$ cat config.mk
export PLATFORM = asap7
export DESIGN_NAME = branch_control_stack
export DESIGN_NICKNAME = d
export VERILOG_FILES = /design/src/rtl/bcs_pkg.sv /design/src/rtl/bcs_ret_stack.sv /design/src/rtl/branch_control_stack.sv
export SDC_FILE = /design/constraint.sdc
export NUM_CORES = 1
export LEC_CHECK = 0
export BUFFER_PORTS_ARGS = -buffer_cell BUFx4_ASAP7_75t_R
export CAP_MARGIN = 25
export CORE_MARGIN = 1.2
export CORE_UTILIZATION = 55
export CORNER = BC
export DETAILED_ROUTE_END_ITERATION = 10
export GPL_TIMING_DRIVEN = 1
export PLACE_DENSITY_LB_ADDON = 0.2
export SLEW_MARGIN = 20
export SYNTH_ARGS = -nofsm -noshare
export SYNTH_HDL_FRONTEND = slang
export SYNTH_SLANG_ARGS = --single-unit
$ cat constraint.sdc
# times in ps, capacitances in fF
create_clock -name clk -period 250 [get_ports clk]
set_input_delay 25 -clock clk [delete_from_list [all_inputs] [get_ports clk]]
set_output_delay 25 -clock clk [all_outputs]
set_load 5 [all_outputs]
$ cat src/rtl/bcs_pkg.sv
// Shared definitions for the branch control stack: opcodes,
// redirect-unit state, interrupt level encoding and stack entry layout.
package bcs_pkg;

    localparam int BCS_AW = 16;
    localparam int BCS_LW = 3;

    localparam logic [5:0] OP_JMP  = 6'b011000;
    localparam logic [5:0] OP_CALL = 6'b011001;
    localparam logic [5:0] OP_RET  = 6'b010000;
    localparam logic [5:0] OP_RETI = 6'b010001;
    localparam logic [5:0] OP_JV   = 6'b011100;
    localparam logic [5:0] OP_JNV  = 6'b011101;
    localparam logic [5:0] OP_JZ   = 6'b011110;
    localparam logic [5:0] OP_JNZ  = 6'b011111;

    typedef enum logic {
        IDLE = 1'b0,
        ISR  = 1'b1
    } bcs_state_t;

    // All-ones sorts above every real irq index, so "idx < level"
    // reads naturally as "strictly higher priority".
    localparam logic [BCS_LW-1:0] LEVEL_NONE = '1;

    typedef struct packed {
        logic [1:0]        flags;
        logic [BCS_AW-1:0] addr;
        logic [BCS_LW-1:0] level;
    } bcs_entry_t;

endpackage

$ cat src/rtl/bcs_ret_stack.sv
// Synchronous LIFO of return entries.
// Ports: push/pop/wdata in; top, full, empty, depth out.
module bcs_ret_stack
    import bcs_pkg::*;
#(
    parameter int DEPTH = 8
) (
    input  logic                     clk,
    input  logic                     reset,
    input  logic                     push,
    input  logic                     pop,
    input  bcs_entry_t               wdata,
    output bcs_entry_t               top,
    output logic                     full,
    output logic                     empty,
    output logic [$clog2(DEPTH):0]   depth
);

    localparam int PW = $clog2(DEPTH);

    bcs_entry_t     mem [DEPTH];
    logic [PW:0]    cnt;
    logic [PW-1:0]  top_idx;

    assign full    = (cnt == (PW+1)'(DEPTH));
    assign empty   = (cnt == '0);
    assign depth   = cnt;
    assign top_idx = cnt[PW-1:0] - 1'b1;
    assign top     = mem[top_idx];

    always_ff @(posedge clk) begin
        if (push && !full) begin
            mem[cnt[PW-1:0]] <= wdata;
        end
    end

    always_ff @(posedge clk) begin
        if (!reset) begin
            cnt <= '0;
        end else if (push && !full) begin
            cnt <= cnt + 1'b1;
        end else if (pop && !empty) begin
            cnt <= cnt - 1'b1;
        end
    end

endmodule

$ cat src/rtl/branch_control_stack.sv
// PC redirect unit: jumps, CALL/RET/RETI, vectored prioritised irqs.
// In: op, current_address, jmp_address_pm, flag_ex, irq, irq_en.
// Out: pc_mux_sel/jmp_loc (comb), flag_restore(_vld), irq_ack,
// stack_depth, stack_ovf, stack_unf (registered).
// Define BCS_NESTED_IRQ_EN to let higher-priority irqs preempt an ISR.
// AW must match bcs_pkg::BCS_AW (stack entry layout).
module branch_control_stack
    import bcs_pkg::*;
#(
    parameter int             AW         = BCS_AW,
    parameter int             DEPTH      = 8,
    parameter int             NIRQ       = 4,
    parameter logic [AW-1:0]  VEC_BASE   = 'hF000,
    parameter int             VEC_STRIDE = 4
) (
    input  logic                     clk,
    input  logic                     reset,
    input  logic [5:0]               op,
    input  logic [AW-1:0]            current_address,
    input  logic [AW-1:0]            jmp_address_pm,
    input  logic [1:0]               flag_ex,
    input  logic [NIRQ-1:0]          irq,
    input  logic                     irq_en,
    output logic                     pc_mux_sel,
    output logic [AW-1:0]            jmp_loc,
    output logic [1:0]               flag_restore,
    output logic                     flag_restore_vld,
    output logic [NIRQ-1:0]          irq_ack,
    output logic [$clog2(DEPTH):0]   stack_depth,
    output logic                     stack_ovf,
    output logic                     stack_unf
);

    bcs_state_t         state;
    logic [BCS_LW-1:0]  level;
    logic [BCS_LW-1:0]  irq_idx;
    logic               irq_hit;
    logic               eligible;
    logic               accept;
    logic               is_call;
    logic               is_ret;
    logic               is_reti;
    logic               br_taken;
    logic               push;
    logic               pop;
    logic               full;
    logic               empty;
    logic [AW-1:0]      vec_addr;
    bcs_entry_t         wdata;
    bcs_entry_t         top;

    bcs_ret_stack #(.DEPTH(DEPTH)) u_stack (
        .clk   (clk),
        .reset (reset),
        .push  (push),
        .pop   (pop),
        .wdata (wdata),
        .top   (top),
        .full  (full),
        .empty (empty),
        .depth (stack_depth)
    );

    assign is_call = (op == OP_CALL);
    assign is_reti = (op == OP_RETI);
    assign is_ret  = (op == OP_RET) || is_reti;

    // flag_ex[0] = V, flag_ex[1] = Z
    always_comb begin
        br_taken = 1'b0;
        unique case (op)
            OP_JMP:  br_taken = 1'b1;
            OP_JV:   br_taken = flag_ex[0];
            OP_JNV:  br_taken = !flag_ex[0];
            OP_JZ:   br_taken = flag_ex[1];
            OP_JNZ:  br_taken = !flag_ex[1];
            default: br_taken = 1'b0;
        endcase
    end

    // Lowest set bit wins.
    always_comb begin
        irq_hit = 1'b0;
        irq_idx = '0;
        for (int i = NIRQ - 1; i >= 0; i--) begin
            if (irq[i]) begin
                irq_hit = 1'b1;
                irq_idx = BCS_LW'(i);
            end
        end
    end

`ifdef BCS_NESTED_IRQ_EN
    assign eligible = (state == IDLE) || (irq_idx < level);
`else
    assign eligible = (state == IDLE);
`endif

    assign accept   = irq_en && irq_hit && !full && eligible;
    assign vec_addr = VEC_BASE + AW'(VEC_STRIDE) * AW'(irq_idx);

    always_comb begin
        pc_mux_sel = 1'b0;
        jmp_loc    = jmp_address_pm;
        push       = 1'b0;
        pop        = 1'b0;
        wdata      = '{flags: flag_ex, addr: current_address, level: level};
        priority case (1'b1)
            // The squashed op re-executes after RETI, so save its own PC.
            accept: begin
                pc_mux_sel = 1'b1;
                jmp_loc    = vec_addr;
                push       = 1'b1;
            end
            is_call: begin
                if (!full) begin
                    pc_mux_sel = 1'b1;
                    push       = 1'b1;
                    wdata.addr = current_address + 1'b1;
                end
            end
            is_ret: begin
                if (!empty) begin
                    pc_mux_sel = 1'b1;
                    jmp_loc    = top.addr;
                    pop        = 1'b1;
                end
            end
            default: pc_mux_sel = br_taken;
        endcase
    end

    always_ff @(posedge clk) begin
        if (!reset) begin
            state            <= IDLE;
            level            <= LEVEL_NONE;
            irq_ack          <= '0;
            flag_restore     <= '0;
            flag_restore_vld <= 1'b0;
            stack_ovf        <= 1'b0;
            stack_unf        <= 1'b0;
        end else begin
            irq_ack          <= accept ? (NIRQ'(1) << irq_idx) : '0;
            flag_restore_vld <= pop;
            if (pop) begin
                flag_restore <= top.flags;
            end
            if (is_call && !accept && full) begin
                stack_ovf <= 1'b1;
            end
            if (is_ret && !accept && empty) begin
                stack_unf <= 1'b1;
            end
            if (accept) begin
                level <= irq_idx;
                state <= ISR;
            end else if (pop && is_reti) begin
                level <= top.level;
                if (top.level == LEVEL_NONE) begin
                    state <= IDLE;
                end
            end
        end
    end

endmodule

$ cat asap7_excerpts/config.mk
# From asap7/config.mk (excerpt)
# The design's config.mk overrides what is set with ?=.
export DONT_USE_CELLS          = *x1p*_ASAP7* *xp*_ASAP7*
export DONT_USE_CELLS          += SDF* ICG*
export MIN_ROUTING_LAYER       ?= M2
export MIN_CLK_ROUTING_LAYER   ?= M4
export MAX_ROUTING_LAYER       ?= M7
$ cat asap7_excerpts/tech.lef
# From asap7/lef/asap7_tech_1x_201209.lef (excerpt)
LAYER M1
  TYPE ROUTING ;
  DIRECTION VERTICAL ;
  PITCH 0.036 ;
  WIDTH 0.018 ;
END M1
LAYER M2
  TYPE ROUTING ;
  DIRECTION HORIZONTAL ;
  WIDTH 0.018 ;
  PITCH 0.045 0.036 ;
END M2
LAYER M3
  TYPE ROUTING ;
  DIRECTION VERTICAL ;
  PITCH 0.036 ;
  WIDTH 0.018 ;
END M3
LAYER M4
  TYPE ROUTING ;
  DIRECTION HORIZONTAL ;
  PITCH 0.048 ;
  WIDTH 0.024 ;
END M4
LAYER M5
  TYPE ROUTING ;
  DIRECTION VERTICAL ;
  PITCH 0.048 ;
  WIDTH 0.024 ;
END M5
LAYER M6
  TYPE ROUTING ;
  DIRECTION HORIZONTAL ;
  PITCH 0.064 ;
  WIDTH 0.032 ;
END M6
LAYER M7
  TYPE ROUTING ;
  DIRECTION VERTICAL ;
  PITCH 0.064 ;
  WIDTH 0.032 ;
  TYPE ROUTING ;
  DIRECTION VERTICAL ;
END M7
# From asap7/lef/asap7sc7p5t_28_R_1x_220121a.lef (excerpt)
SITE asap7sc7p5t
  CLASS CORE ;
  SIZE 0.054 BY 0.270 ;
END asap7sc7p5t
$ cat asap7_excerpts/setRC.tcl
# From asap7/setRC.tcl (excerpt)
# kohm/um and fF/um, for estimates until the routed wires are extracted.
set_layer_rc -layer M2 -resistance 4.62311E-02 -capacitance 1.84542E-01
set_layer_rc -layer M3 -resistance 3.63251E-02 -capacitance 1.53955E-01
set_layer_rc -layer M4 -resistance 2.03083E-02 -capacitance 1.89434E-01
set_layer_rc -layer M5 -resistance 1.93005E-02 -capacitance 1.71593E-01
set_layer_rc -layer M6 -resistance 1.18619E-02 -capacitance 1.76146E-01
set_layer_rc -layer M7 -resistance 1.25311E-02 -capacitance 1.47030E-01
set_wire_rc -signal -resistance 3.23151E-02 -capacitance 1.73323E-01
set_wire_rc -clock -resistance 5.13971E-02 -capacitance 1.44549E-01
$ cat asap7_excerpts/cells.lib
/* An excerpt, not the whole library; the values are those that the flow read. Cells: for some kinds
   of gate, the type with the most instances after synthesis of run 1. It also covers part of the
   worst setup path after layout of run 1. Some of that path's arcs have their delay table, in full.
   All files have the units and conditions of the first. Everything else is left out. */
/* asap7/lib/NLDM/asap7sc7p5t_INVBUF_RVT_FF_nldm_220122.lib.gz */
library (asap7sc7p5t_INVBUF_RVT_FF_nldm_211120) {
  delay_model : table_lookup;
  capacitive_load_unit (1,ff);
  leakage_power_unit : "1pW";
  time_unit : "1ps";
  voltage_unit : "1V";
  nom_temperature : 0;
  nom_voltage : 0.77;
  operating_conditions (PVT_0P77V_0C) {
    process : 1;
    temperature : 0;
    voltage : 0.77;
  }
  lu_table_template (delay_template_7x7_x1) {
    variable_1 : input_net_transition;
    variable_2 : total_output_net_capacitance;
  }
  cell (BUFx2_ASAP7_75t_R) {
    area : 0.0729;
    leakage_power () {
      value : 86.9786;
    }
    pin (Y) {
      direction : output;
      function : "A";
      max_capacitance : 92.16;
    }
    pin (A) {
      direction : input;
      capacitance : 0.577042;
    }
  }
  cell (BUFx4_ASAP7_75t_R) {
    area : 0.10206;
    pin (Y) {
      direction : output;
      function : "A";
      max_capacitance : 184.32;
      timing () {
        related_pin : "A";
        timing_sense : positive_unate;
        timing_type : combinational;
        cell_fall (delay_template_7x7_x1) {
          index_1 ("5, 10, 20, 40, 80, 160, 320");
          index_2 ("2.88, 5.76, 11.52, 23.04, 46.08, 92.16, 184.32");
          values ( \
            "18.9473, 21.5124, 25.7711, 33.1743, 46.9534, 73.9535, 127.789", \
            "20.4529, 23.065, 27.3391, 34.754, 48.5328, 75.5265, 129.343", \
            "23.9217, 26.5185, 30.7907, 38.1769, 51.9492, 78.9506, 132.736", \
            "30.1347, 32.7855, 37.0947, 44.4477, 58.1987, 85.1778, 138.958", \
            "38.9961, 41.8456, 46.309, 53.9355, 67.826, 94.7909, 148.461", \
            "51.3636, 54.4924, 59.4302, 67.4496, 81.4959, 108.576, 162.229", \
            "68.7158, 72.2414, 77.7109, 86.2596, 100.606, 127.462, 180.908" \
          );
        }
      }
    }
    pin (A) {
      direction : input;
      capacitance : 0.581966;
    }
  }
  cell (INVx1_ASAP7_75t_R) {
    area : 0.04374;
    leakage_power () {
      value : 32.6162;
    }
    pin (Y) {
      direction : output;
      function : "!A";
      max_capacitance : 46.08;
    }
    pin (A) {
      direction : input;
      capacitance : 0.683716;
    }
  }
}
/* asap7/lib/NLDM/asap7sc7p5t_OA_RVT_FF_nldm_211120.lib.gz */
library (asap7sc7p5t_OA_RVT_FF_nldm_211120) {
  cell (OA21x2_ASAP7_75t_R) {
    area : 0.10206;
    leakage_power () {
      value : 118.393;
    }
    pin (Y) {
      direction : output;
      function : "(A1 * B) + (A2 * B)";
      max_capacitance : 92.16;
    }
    pin (A1) {
      direction : input;
      capacitance : 0.618357;
    }
    pin (A2) {
      direction : input;
      capacitance : 0.64849;
    }
    pin (B) {
      direction : input;
      capacitance : 0.636321;
    }
  }
}
/* asap7/lib/NLDM/asap7sc7p5t_SIMPLE_RVT_FF_nldm_211120.lib.gz */
library (asap7sc7p5t_SIMPLE_RVT_FF_nldm_250407) {
  lu_table_template (delay_template_7x7) {
    variable_1 : input_net_transition;
    variable_2 : total_output_net_capacitance;
  }
  cell (AND2x2_ASAP7_75t_R) {
    area : 0.08748;
    pin (Y) {
      direction : output;
      function : "(A * B)";
      max_capacitance : 92.16;
      timing () {
        related_pin : "B";
        timing_sense : positive_unate;
        timing_type : combinational;
        cell_fall (delay_template_7x7) {
          index_1 ("5, 10, 20, 40, 80, 160, 320");
          index_2 ("1.44, 2.88, 5.76, 11.52, 23.04, 46.08, 92.16");
          values ( \
            "13.9294, 16.1726, 19.993, 26.9498, 40.448, 67.2566, 120.767", \
            "15.5715, 17.8149, 21.6388, 28.6146, 42.1023, 68.8939, 122.448", \
            "18.7696, 20.9977, 24.8384, 31.8057, 45.2973, 72.1149, 125.675", \
            "23.5796, 25.9486, 29.8863, 36.932, 50.426, 77.243, 130.764", \
            "30.38, 32.9329, 37.0757, 44.2087, 57.7727, 84.57, 138.107", \
            "40.1348, 43.0062, 47.404, 54.7516, 68.3536, 95.1079, 148.678", \
            "54.5025, 57.6843, 62.6229, 70.5026, 84.3015, 110.899, 164.382" \
          );
        }
      }
    }
    pin (A) {
      direction : input;
      capacitance : 0.565527;
    }
    pin (B) {
      direction : input;
      capacitance : 0.577011;
    }
  }
  cell (NAND2x1_ASAP7_75t_R) {
    area : 0.08748;
    cell_leakage_power : 73.0228;
    leakage_power () {
      value : 73.0228;
    }
    pin (Y) {
      direction : output;
      function : "(!A) + (!B)";
      max_capacitance : 46.08;
    }
    pin (A) {
      direction : input;
      capacitance : 1.07898;
    }
    pin (B) {
      direction : input;
      capacitance : 1.08055;
    }
  }
}
/* asap7/lib/NLDM/asap7sc7p5t_SEQ_RVT_FF_nldm_220123.lib */
library (asap7sc7p5t_SEQ_RVT_FF_nldm_220123) {
  cell (DFFHQNx1_ASAP7_75t_R) {
    area : 0.2916;
    leakage_power () {
      value : 150.698;
    }
    pin (QN) {
      direction : output;
      function : "IQN";
      max_capacitance : 46.08;
    }
    pin (CLK) {
      direction : input;
      capacitance : 0.52201;
    }
    pin (D) {
      direction : input;
      capacitance : 0.62135;
    }
    ff (IQN,IQNN) {
      clocked_on : "CLK";
      next_state : "!D";
    }
  }
}
=== After elaboration in Yosys (flattened, before gate mapping) ===
Memories as Yosys holds them, arrays and structs flattened.
Index checks and enable logic that the tools add are counted.

* Output and inout port bits: 30
* Input bits: 47
* Register bits: 17
* Memories: 1
* Bits in writable memories: 168

* Shift-type cells: 1
* Reduce and logical (&&, ||, !) cells: 22
* Eq/ne operators: 10
* Mux-type cells: 35
* Add/subtract/negate cells: 5
* Bitwise logic cells: 1

{| class="wikitable"
|+ Memory list
! name !! words !! bits a word !! rd ports !! clocked after memory_dff !! write ports !! RTL line !! RTL
|-
| u_stack.mem || 8 || 21 || 1 || 0 || 1 || bcs_ret_stack.sv:21 || <nowiki>bcs_entry_t mem [DEPTH];</nowiki>
|}

{| class="wikitable"
|+ Operators with widths
! kind !! number
|-
| $mux W16 || 7
|-
| $eq A6 B5 Y1 const B || 8
|-
| $mux W1 || 19
|-
| $add A16 B1 Y16 const B || 1
|-
| $mux W3 || 5
|-
| $add A13 B6 Y14 const A || 1
|-
| $logic_and A1 B1 Y1 || 10
|-
| $mux W4 || 2
|-
| $reduce_bool A2 Y1 || 3
|-
| $logic_not A1 Y1 || 5
|-
| $pmux W1 S5 || 1
|-
| $add A4 B1 Y4 const B || 1
|-
| $eq A4 B4 Y1 const B || 1
|-
| $logic_not A4 Y1 || 1
|-
| $reduce_and A2 Y1 || 2
|-
| $shl A1 B3 Y4 const A || 1
|-
| $sub A4 B1 Y4 const B || 1
|-
| $eq A3 B3 Y1 const B || 1
|-
| $sub A3 B1 Y3 const B || 1
|-
| $mux W2 || 1
|-
| $logic_or A1 B1 Y1 || 1
|-
| $not A1 Y1 || 1
|}

=== Longest topological paths before layout ===
Gate-level depths: netlist of run 1.

* Word-level depth: 11
* Mapped depth: 10
* Gate-level depth less buffers: 8

=== Hierarchy ===
A second synthesis of run 1 with hierarchy kept.

* Cell total of the unflattened synthesis: 1,103
* Area, all modules: 139.385 µm²

{| class="wikitable"
|+ By module, submodules not included
! module !! cells an instance !! area an instance (µm²) !! instances !! seq. area each (µm²)
|-
| bcs_ret_stack || 926 || 119.775 || 1 || 50.155
|-
| branch_control_stack || 177 || 19.610 || 1 || 3.791
|}

=== Worst setup path after synthesis of run 1 ===
Ideal clock, no wire load.

* Path type: flip-flop to flip-flop
* Start: reg u_stack.cnt[0], in the netlist u_stack.depth[0]
* End: reg u_stack.cnt[2], in the netlist u_stack.depth[2]
* Buffers on the path: 1
* Setup time: 7.8 ps
* Required time: 242.2 ps
* Setup slack: -3.8 ps
* Cell stages (with the launch flop): 10
* Arrival: 246.0 ps
* Cells stage by stage: DFFHQNx1 NAND2x1 OR3x1 BUFx3 OAI21x1 INVx1 FAx1 OA211x2 AO21x1 AO21x1

* Word-level cells in the longest chain between the ends: 7
* Elaborated cells on any way between the ends: 20

{| class="wikitable"
|+ RTL lines
! item !! RTL line !! RTL
|-
| start, declared || bcs_ret_stack.sv:22 || <nowiki>logic [PW:0] cnt;</nowiki>
|-
| start signal, assigned || bcs_ret_stack.sv:41 || <nowiki>cnt <= cnt + 1'b1;</nowiki>
|-
| start signal, assigned || bcs_ret_stack.sv:43 || <nowiki>cnt <= cnt - 1'b1;</nowiki>
|-
| $logic_not A4 Y1 or $eq A4 B4 Y1 (tied branches) || bcs_ret_stack.sv:26, bcs_ret_stack.sv:25 ||
|-
| $mux W1 or $logic_not A1 Y1 (tied branches) || branch_control_stack.sv:123, bcs_ret_stack.sv:40, branch_control_stack.sv:99 ||
|-
| $mux W1 or $logic_and A1 B1 Y1 (tied branches) (2 in series) || branch_control_stack.sv:108, branch_control_stack.sv:99 ||
|-
| $mux W1 || branch_control_stack.sv:108 || <nowiki>priority case (1'b1)</nowiki>
|-
| $logic_and A1 B1 Y1 (on tied branches) || bcs_ret_stack.sv:42, bcs_ret_stack.sv:40 ||
|-
| $reduce_bool A2 Y1 (no line) or $mux W4 (tied branches) || n/a ||
|}

Parallel ways exist; a longest one is shown, timed or not. The select of a mux whose other input is x is not followed.
A chain may end at the register's enable or synchronous reset.

=== Worst setup path after layout of run 1 ===
* Start: reg u_stack.cnt[1], in the netlist u_stack.depth[1]
* End: out jmp_loc[10]

* Word-level cells in the longest chain between the ends: 6
* Elaborated cells on any way between the ends: 11

{| class="wikitable"
|+ RTL lines
! item !! RTL line !! RTL
|-
| $sub A3 B1 Y3 || bcs_ret_stack.sv:28 || <nowiki>assign top_idx = cnt[PW-1:0] - 1'b1;</nowiki>
|-
| $mem_v2 Z8 W21 || n/a ||
|-
| $mux W16 || branch_control_stack.sv:123 || <nowiki>if (!empty) begin</nowiki>
|-
| $mux W16 (2 in series) || branch_control_stack.sv:108 ||
|-
| $mux W16 * || branch_control_stack.sv:108 ||
|-
| end, declared || branch_control_stack.sv:25 || <nowiki>output logic [AW-1:0] jmp_loc,</nowiki>
|}

Mark *: on every way between the ends. The rest lies on a longest branch, timed or not.

=== The excerpt's cells in the synthesized netlist of run 1 ===
{| class="wikitable"
|+ Instances and area
! cell type !! number !! area (µm²)
|-
| NAND2x1 || 214 || 18.721
|-
| DFFHQNx1 || 185 || 53.946
|-
| OA21x2 || 147 || 15.003
|-
| INVx1 || 99 || 4.330
|-
| BUFx2 || 58 || 4.228
|-
| AND2x2 || 42 || 3.674
|-
| types not in the excerpt (31) || 377 || 43.244
|-
| total || 1,122 || 143.146
|}

=== Worst setup path after layout of run 1, arc by arc ===
With extracted wires. A load is pins plus wire; the timer also models wire resistance, so a delay can differ from the table's value at that load.

* Path type: flip-flop to output port
* Clock arrival at the launching flip-flop: 62.7 ps

{| class="wikitable"
|+ Arcs
! cell type !! timing arc !! edge in and out !! wire delay to the input (ps) !! input slew (ps) !! fanout !! load capacitance (fF) !! arc delay (ps) !! arrival at the output (ps)
|-
| DFFHQNx3 || CLK -> QN || rise -> fall || 0.0 || 13.5 || 4 || 7.10 || 58.8 || 121.6
|-
| BUFx6f || A -> Y || fall -> fall || 0.5 || 30.6 || 4 || 4.90 || 19.8 || 141.8
|-
| AND4x2 || C -> Y || fall -> fall || 0.3 || 8.7 || 2 || 2.22 || 15.6 || 157.7
|-
| OR5x1 || A -> Y || fall -> fall || 0.1 || 9.0 || 2 || 3.33 || 35.1 || 192.9
|-
| BUFx6f || A -> Y || fall -> fall || 0.3 || 25.7 || 12 || 12.71 || 19.3 || 212.6
|-
| AND2x2 || B -> Y || fall -> fall || 8.6 || 30.7 || 1 || 0.75 || 20.2 || 241.3
|-
| OA21x2 || A1 -> Y || fall -> fall || 0.1 || 6.2 || 1 || 0.68 || 15.9 || 257.3
|-
| BUFx4 || A -> Y || fall -> fall || 0.1 || 6.1 || 1 || 5.26 || 21.1 || 278.5
|}

* Arrival: 279.1 ps
* Required time: 225.0 ps
* Setup slack: -54.1 ps

==> impl_metrics.json, run 1 <==
{
  "violations": "setup timing",
  "place_ws_ps": 4.68,
  "hold_ws_ps": 2.07,
  "dr_wl_m4_um": 329,
  "synth-main-ff-cell": "DFFHQNx1",
  "dpl.cell_count": 1287,
  "crit_family": "simple AND/OR/NAND/NOR gates",
  "ir_worst_vdd_v": 0.00995,
  "wire_per_inst_um": 2.36,
  "top_layer": "M5",
  "multi_input_area_um2": 77.9,
  "power_mw": 4.37,
  "critPathMaxFanout": 12,
  "num_rows": 59,
  "fillCellCount": 1296,
  "cpMostUsedCell": "BUFx6f",
  "dr.first_iter.drc_count": 223,
  "yosys.area.top_type_share": 0.377,
  "synth.avg_cell_area_um2": 0.128,
  "drt-total-wl_um": 3210,
  "max-cap-violations": 0,
  "register_area_um2": 54.0,
  "path_class": "register to output pin",
  "grt_overflow": 0,
  "fin_skew_ps": 5.12,
  "yosysWarnings": 1,
  "p_comb_frac": 0.312,
  "first_pass_iters": 4,
  "viasPerCell": 7.77,
  "fin_area_um2": 165,
  "synth_seq_area_share": 0.377,
  "cp.required_ps": 225,
  "netlist_area_um2": 143,
  "synthCells": 1122,
  "async_flop_share": 0,
  "p_int_mw": 3.08,
  "synth_area_leaders": "DFFHQNx1 (38%), NAND2x1 (13%), OA21x2 (10%)",
  "place.gp.congestion": 0.570,
  "grt_use_total": 0.110,
  "cts_buffers": 17,
  "die_w_um": 18.5,
  "wl_m3_um": 1580,
  "slowest_stage": "DFFHQNx3",
  "worst_slack_ps": -54.1,
  "ys_types": 37,
  "holdCritPathClass": "primary input to register",
  "via_count": 10571,
  "hold_violations": 0,
  "drive_gt1_frac": 0.419,
  "fin_util": 0.645,
  "antenna_left": 0,
  "htreeDepth": 4,
  "nets": 1278,
  "clk_latency_ps": 65,
  "max_freq_mhz": 3290,
  "final-instance-count-excl-fill": 1361,
  "ys_seq_elements": 185,
  "io_buffer_count": 76,
  "worst_slew_pin_slew_ps": 68.3,
  "cts.clk_slew.worst_paths_ps": 15,
  "worst-endpoint-arrival_ps": 279,
  "syn2layout_area_growth_pct": 15.2,
  "seq_power_share": 0.455,
  "cts.path.max_buffers": 2,
  "core_um2": 255,
  "synth_common_cells": "NAND2x1 (214), DFFHQNx1 (185), OA21x2 (147), INVx1 (99), OA211x2 (75)",
  "antenna_cells": 0,
  "post-route-drc-count": 0,
  "path_cells": "BUFx6f -> AND4x2 -> OR5x1 -> BUFx6f -> AND2x2 -> OA21x2 -> BUFx4",
  "hpwl_um": 2100,
  "period_needed_ps": 304,
  "rsz0062_at_grt": "true",
  "setup-violations-final": 17,
  "cts-root-buf": "BUFx4",
  "ioPinCount": 77,
  "grt_first_pass_wirelength_um": 4830,
  "die_h_um": 18.5,
  "start_util": 0.560,
  "critPathCaptureType": "output pin",
  "tns_ps": -837,
  "relSlewSlack": 0.786,
  "power.share.clock": 0.233,
  "p_leak_nw": 112,
  "dieArea_um2": 343,
  "yosys.area.top_type": "DFFHQNx1",
  "period_share": 1.22,
  "crit_path_max_incr_delay_ps": 59,
  "p_per_area_nw_per_um2": 26500,
  "grt_max_degree": 36,
  "syn_nets": 1170,
  "switching_share": 0.295,
  "clock-sinks": 185,
  "yosysMostFrequentCell": "NAND2x1",
  "drv_slew": 0,
  "cts_tree": "built",
  "cp_num_buf_inv": 3,
  "status": "finished, violations left",
  "place_area_um2": 153,
  "power.net_switching_mw": 1.29,
  "grt_pass1_vias": 9144,
  "m2_length_um": 1240,
  "start_kind": "register"
}
==> routing by layer <==
metal  track usage  vias up
M7               0        -
M6               0        0
M5          0.0195        0
M4          0.0207       79
M3           0.221      643
M2           0.272     5795
M1               -     4054
==> repair_timing <==
item                                    CTS  global route
hold buffers                             16             1
setup buffers                             8            12
gates resized for setup                  25            22
endpoints found under the hold margin    42             1
pin swaps                                 5             7
endpoints found under the setup margin   17            22
cloned                                    2             3
==> worst reg2reg max path: cells and delay by family, from the launching register on <==
kind / cells / stage delay, ps
AO/OA/AOI/OAI: 2 / 43
buffers and inverters: 4 / 86
flip-flops: 1 / 59
AND/OR/NAND/NOR: 2 / 50
==> sequential cells by signal (all words and copies together), names as in the netlist <==
signal,count
level,3
state,1
flag_restore_vld,1
flag_restore,2
u_stack.depth,4
u_stack.mem,168
irq_ack,4
stack_unf,1
stack_ovf,1
==> path summary, 6_finish.rpt <==
| kind | start | endpoint | slack [ps] | cells past startpoint |
|---|---|---|---|---|
| hold reg to reg | u_stack.mem[5][17] | u_stack.mem[5][17] | 43 | 1 |
| setup reg to reg | u_stack.depth[1] | u_stack.mem[6][18] | 4 | 8 |
| setup / recovery | u_stack.depth[1] | jmp_loc[10] | -54 | 7 |
| hold / removal | irq[2] | irq_ack[2] | 2 | 4 |
==> power by group through the flow <==
stage | sequential, mW | clock [mW] | combinational (mW)
floorplan | 2.01 | 0 | 1.13
global placement | 2.03 | 0 | 1.28
detailed placement | 2.03 | 0 | 1.29
CTS | 1.99 | 1.03 | 1.33
global route | 2.01 | 1.06 | 1.42
finish | 1.99 | 1.02 | 1.36
==> layout by cell type, fill, tap and decap left out, drive strengths merged <==
cell,Yosys,final
AND2,42,42
OA21,147,147
INV,99,105
OAI21,3,3
AOI211,4,4
XOR2,13,13
XNOR2,3,3
AND5,11,11
OA222,2,2
CKINVDC,0,4
AOI21,9,9
OA31,11,11
AO211,1,1
AO21,42,42
OR4,3,3
OA22,1,1
AND4,36,36
DFFHQN,185,185
AO221,6,6
BUF,88,199
AND3,25,25
OAI22,4,4
NOR2,34,34
OR5,2,2
NAND2,215,215
OA211,75,75
OR3,38,38
FA,1,1
AOI221,17,17
OR2,5,5
==> cell families after synthesis <==
group / count (synthesis) / synth area share
buffers and inverters: 187 / 0.0816
XOR/XNOR: 16 / 0.0179
AND/OR/NAND/NOR: 411 / 0.260
adder cells (fa/ha/maj): 1 / 0.00143
flip-flops: 185 / 0.377
AO/OA/AOI/OAI: 322 / 0.263
==> cell type report <==
class                           instances  share of cell area
Clock buffer                           22              0.0273
Clock inverter                         10              0.0123
Inverter                               99              0.0263
Multi-Input combinational cell        750               0.473
Sequential cell                       185               0.327
Tap cell                              118              0.0209
Timing Repair Buffer                  177               0.113
Power figures use the tool's default switching activity.
==> run 2: changes to the inputs <==
- CORE_MARGIN: 1.2 -> 1
- RECOVER_POWER: not set -> 50
==> impl_metrics.json, run 2 (synthesis results as in run 1) <==
{
  "status": "finished, violations left",
  "violations": "setup timing",
  "grt_pass1_vias": 9405,
  "dr.first_iter.drc_count": 227,
  "hpwl_um": 2080,
  "cp_num_buf_inv": 3,
  "ioPinCount": 77,
  "dpl.cell_count": 1289,
  "max-cap-violations": 0,
  "post-route-drc-count": 0,
  "rsz0062_at_grt": "true",
  "wl_m3_um": 1610,
  "gr-usage-m4": 0.0228,
  "relSlewSlack": 0.722,
  "viasPerCell": 7.76,
  "io_buffer_count": 76,
  "antenna_left": 0,
  "largest_register_ffs": 168,
  "drt-total-wl_um": 3270,
  "fillCellCount": 1300,
  "htreeDepth": 4,
  "cts_tree": "built",
  "num_rows": 59,
  "wire_per_inst_um": 2.39,
  "slowest_stage": "DFFHQNx3",
  "place_ws_ps": -4.44,
  "die_h_um": 18.1,
  "cts_buffers": 17,
  "crit_path_max_incr_delay_ps": 51,
  "max_freq_mhz": 3190,
  "worst_slew_pin_slew_ps": 89.0,
  "clock-sinks": 185,
  "via_count": 10602,
  "first_pass_iters": 3,
  "critPathMaxFanout": 39,
  "syn2layout_area_growth_pct": 17.7,
  "gr-max-usage-layer": "M2",
  "critPathCaptureType": "output pin",
  "multi_input_area_um2": 78.5,
  "grt_overflow": 0,
  "m3_usage": 0.244,
  "m2_length_um": 1270,
  "ir_worst_vdd_v": 0.0113,
  "grt_max_degree": 40,
  "holdCritPathClass": "primary input to register",
  "clk_latency_ps": 65,
  "start_util": 0.558,
  "cpMostUsedCell": "BUFx6f",
  "cts.clk_slew.worst_paths_ps": 15,
  "nets": 1283,
  "place.gp.congestion": 0.566,
  "p_per_area_nw_per_um2": 26700,
  "die_w_um": 18.1,
  "p_leak_nw": 116,
  "cp.required_ps": 225,
  "final_common_cell": "NAND2x1",
  "crit_family": "simple AND/OR/NAND/NOR gates",
  "dieArea_um2": 329,
  "antenna_cells": 0,
  "m2_usage": 0.284,
  "hold_ws_ps": 1.37,
  "dr_wl_m4_um": 317,
  "final-instance-count-excl-fill": 1366,
  "mostFrequentLayoutCells": "NAND2x1 (201), DFFHQNx1 (184), OA21x2 (147), INVx1 (98), OA211x2 (75)",
  "path_cells": "BUFx6f -> BUFx16f -> NAND2x1 -> OA211x2 -> OR3x1 -> AND3x1 -> OA21x2 -> BUFx6f",
  "drive_gt1_frac": 0.430,
  "fin_skew_ps": 4.94,
  "grt_first_pass_wirelength_um": 4910,
  "cts.path.max_buffers": 2,
  "period_share": 1.25,
  "drv_slew": 0,
  "cts-root-buf": "BUFx4",
  "path_class": "register to output pin",
  "worst_slack_ps": -63.0,
  "core_um2": 256,
  "register_area_um2": 54.0,
  "grt_use_total": 0.118,
  "worst-endpoint-arrival_ps": 288,
  "setup-violations-final": 17,
  "hold_violations": 0,
  "power_mw": 4.50,
  "start_kind": "register",
  "period_needed_ps": 313
}
[run 2: report_power, final]
| group | switching (mW) | internal [mW] | total [mW] |
|---|---|---|---|
| clock | 0.559 | 0.555 | 1.11 |
| sequential | 0.260 | 1.74 | 1.99 |
| combinational | 0.564 | 0.826 | 1.39 |
| total | 1.38 | 3.12 | 4.50 |
[run 2: what timing repair did]
action,4_1_cts,5_1_grt
setup buffers,13,12
endpoints found under the hold margin,43,1
hold buffers,16,1
setup endpoints to repair,25,24
pin swaps,25,33
cloned,2,4
gates resized for setup,58,25
[run 2: layout make-up]
| class | count | share of cell area |
|---|---|---|
| Timing Repair Buffer | 182 | 0.120 |
| Tap cell | 118 | 0.0204 |
| Inverter | 99 | 0.0261 |
| Sequential cell | 185 | 0.320 |
| Clock inverter | 13 | 0.0222 |
| Multi-Input combinational cell | 750 | 0.466 |
| Clock buffer | 19 | 0.0252 |
[run 2: worst paths after layout]
kind / slack [ps] / endpoint / cells past startpoint / from
worst min register to register: 42 / u_stack.mem[5][17] / 1 / u_stack.mem[5][17]
worst max register to register: 0.9 / flag_restore[1] / 10 / u_stack.depth[1]
worst max-delay path: -63 / jmp_loc[7] / 8 / u_stack.depth[1]
worst min-delay path: 1 / irq_ack[2] / 4 / irq[2]
[run 2: worst min-delay path: stages]
cell and delay, ps:
BUFx4 17, INVx1 7, AOI21x1 8, OA211x2 21
[run 2: through the flow]
step                      setup TNS [ps]  utilization  instance area [um2]
after global placement             -4.44        0.600                  154
final                               -907        0.657                  169
after detailed placement           -30.0        0.600                  154
after global routing               -1033        0.657                  169
after floorplan                        0            -                  143
after CTS                           -884        0.649                  166
[run 2: layer usage]
metal	vias to the layer above	part of all wire
M5	0	0.019
M6	0	0
M2	5827	0.39
M3	638	0.49
M7	-	0
M4	73	0.097
M1	4064	-
==> run 3: changes to the inputs <==
- CORE_UTILIZATION: 55 -> 46
==> impl_metrics.json, run 3 (synthesis results as in run 1) <==
{
  "status": "finished, violations left",
  "violations": "setup timing",
  "worst-endpoint-arrival_ps": 279,
  "p_leak_nw": 113,
  "num_rows": 65,
  "hold_ws_ps": 5.60,
  "hpwl_um": 2190,
  "top_layer": "M5",
  "core_um2": 309,
  "critPathMaxFanout": 13,
  "fin_area_um2": 166,
  "htreeDepth": 4,
  "holdCritPathClass": "primary input to register",
  "critPathCaptureType": "output pin",
  "tns_ps": -816,
  "ir_worst_vdd_v": 0.00658,
  "reg2reg_depth": 9,
  "setup-violations-final": 17,
  "die_h_um": 19.6,
  "period_needed_ps": 304,
  "grt_overflow": 0,
  "clock-sinks": 185,
  "largest_register_ffs": 168,
  "final-instance-count-excl-fill": 1373,
  "hold_violations": 0,
  "dr.first_iter.drc_count": 273,
  "place_ws_ps": 7.35,
  "final_common_cell": "NAND2x1",
  "start_util": 0.463,
  "r2r_end": "u_stack.mem[3][7]",
  "fin_skew_ps": 4.32,
  "r2r_start": "u_stack.depth[1]",
  "die_w_um": 19.6,
  "clk_latency_ps": 65,
  "ioPinCount": 77,
  "worst_slew_pin_slew_ps": 65.6,
  "cts.clk_slew.worst_paths_ps": 15,
  "wl_m3_um": 1540,
  "nets": 1278,
  "mostFrequentLayoutCells": "NAND2x1 (208), DFFHQNx1 (183), OA21x2 (147), INVx1 (98), OA211x2 (75)",
  "cts.path.max_buffers": 2,
  "cts_tree": "built",
  "fillCellCount": 1619,
  "register_area_um2": 54.0,
  "p_per_area_nw_per_um2": 26200,
  "grt_max_degree": 49,
  "dr_wl_m4_um": 244,
  "multi_input_area_um2": 77.9,
  "syn2layout_area_growth_pct": 15.8,
  "antenna_left": 0,
  "post-route-drc-count": 0,
  "place.gp.congestion": 0.590,
  "first_pass_iters": 5,
  "antenna_cells": 0,
  "cp-startpoint": "u_stack.depth[1]",
  "grt_first_pass_wirelength_um": 4850,
  "rsz0062_at_grt": "true",
  "cts-root-buf": "BUFx4",
  "max_freq_mhz": 3290,
  "max-cap-violations": 0,
  "cp.required_ps": 225,
  "period_share": 1.22,
  "power_mw": 4.34,
  "crit_end": "jmp_loc[12]",
  "grt_pass1_vias": 9076,
  "start_kind": "register",
  "min-delay-start": "irq[0]",
  "wire_per_inst_um": 2.34,
  "drt-total-wl_um": 3210,
  "via_count": 10346,
  "m2_length_um": 1340,
  "viasPerCell": 7.54,
  "relSlewSlack": 0.795,
  "grt_use_total": 0.0999,
  "path_class": "register to output pin",
  "drv_slew": 0,
  "drive_gt1_frac": 0.421,
  "io_buffer_count": 76,
  "dpl.cell_count": 1305,
  "place_area_um2": 154,
  "fin_util": 0.537,
  "regToRegSetupSlack_ps": 1,
  "dieArea_um2": 386,
  "cts_buffers": 17,
  "worst_slack_ps": -54.3
}
-- run 3: repair_timing --
item / in CTS / in global routing
setup buffers: 8 / 8
gates cloned: 0 / 3
hold buffers: 17 / 0
endpoints found under the setup margin: 18 / 28
pin swaps: 6 / 15
gates resized for setup: 40 / 17
hold endpoints to repair: 40 / 0
-- run 3: layout make-up --
cell class / instances / area share
clock buffers: 19 / 0.0234
clock inverters: 13 / 0.0140
inverters: 99 / 0.0267
multi-input cells: 750 / 0.470
flip-flops and latches: 185 / 0.326
well taps: 130 / 0.0229
repair buffers: 177 / 0.117
-- run 3: how the worst min path moves through the flow --
stage / endpoint / slack (ps) / cells past startpoint
finish: irq_ack[1] / 6 / 5
global route: irq_ack[0] / 2 / 4
global placement: u_stack.mem[4][16] / 41 / 1
CTS: state / 2 / 3
detailed placement: u_stack.mem[4][16] / 41 / 1
floorplan: irq_ack[0] / 25 / 1
-- run 3: power breakdown --
part | total (mW) | internal, mW | switching, mW
sequential | 1.99 | 1.74 | 0.254
combinational | 1.37 | 0.817 | 0.553
clock | 0.981 | 0.484 | 0.497
-- run 3: critical path, cell delays in order, from the launching register on --
cell and delay [ps]:
DFFHQNx3 58, BUFx12f 20, BUFx3 17, NAND2x1 6
OA211x2 25, OR3x1 21, OA31x2 20, AO221x1 20
BUFx4 22
-- run 3: routing by layer --
layer	up-vias	GRT usage
M3	506	0.198
M4	77	0.0189
M2	5709	0.243
M6	0	0
M5	0	0.0240
M7	-	0.000293
M1	4054	-
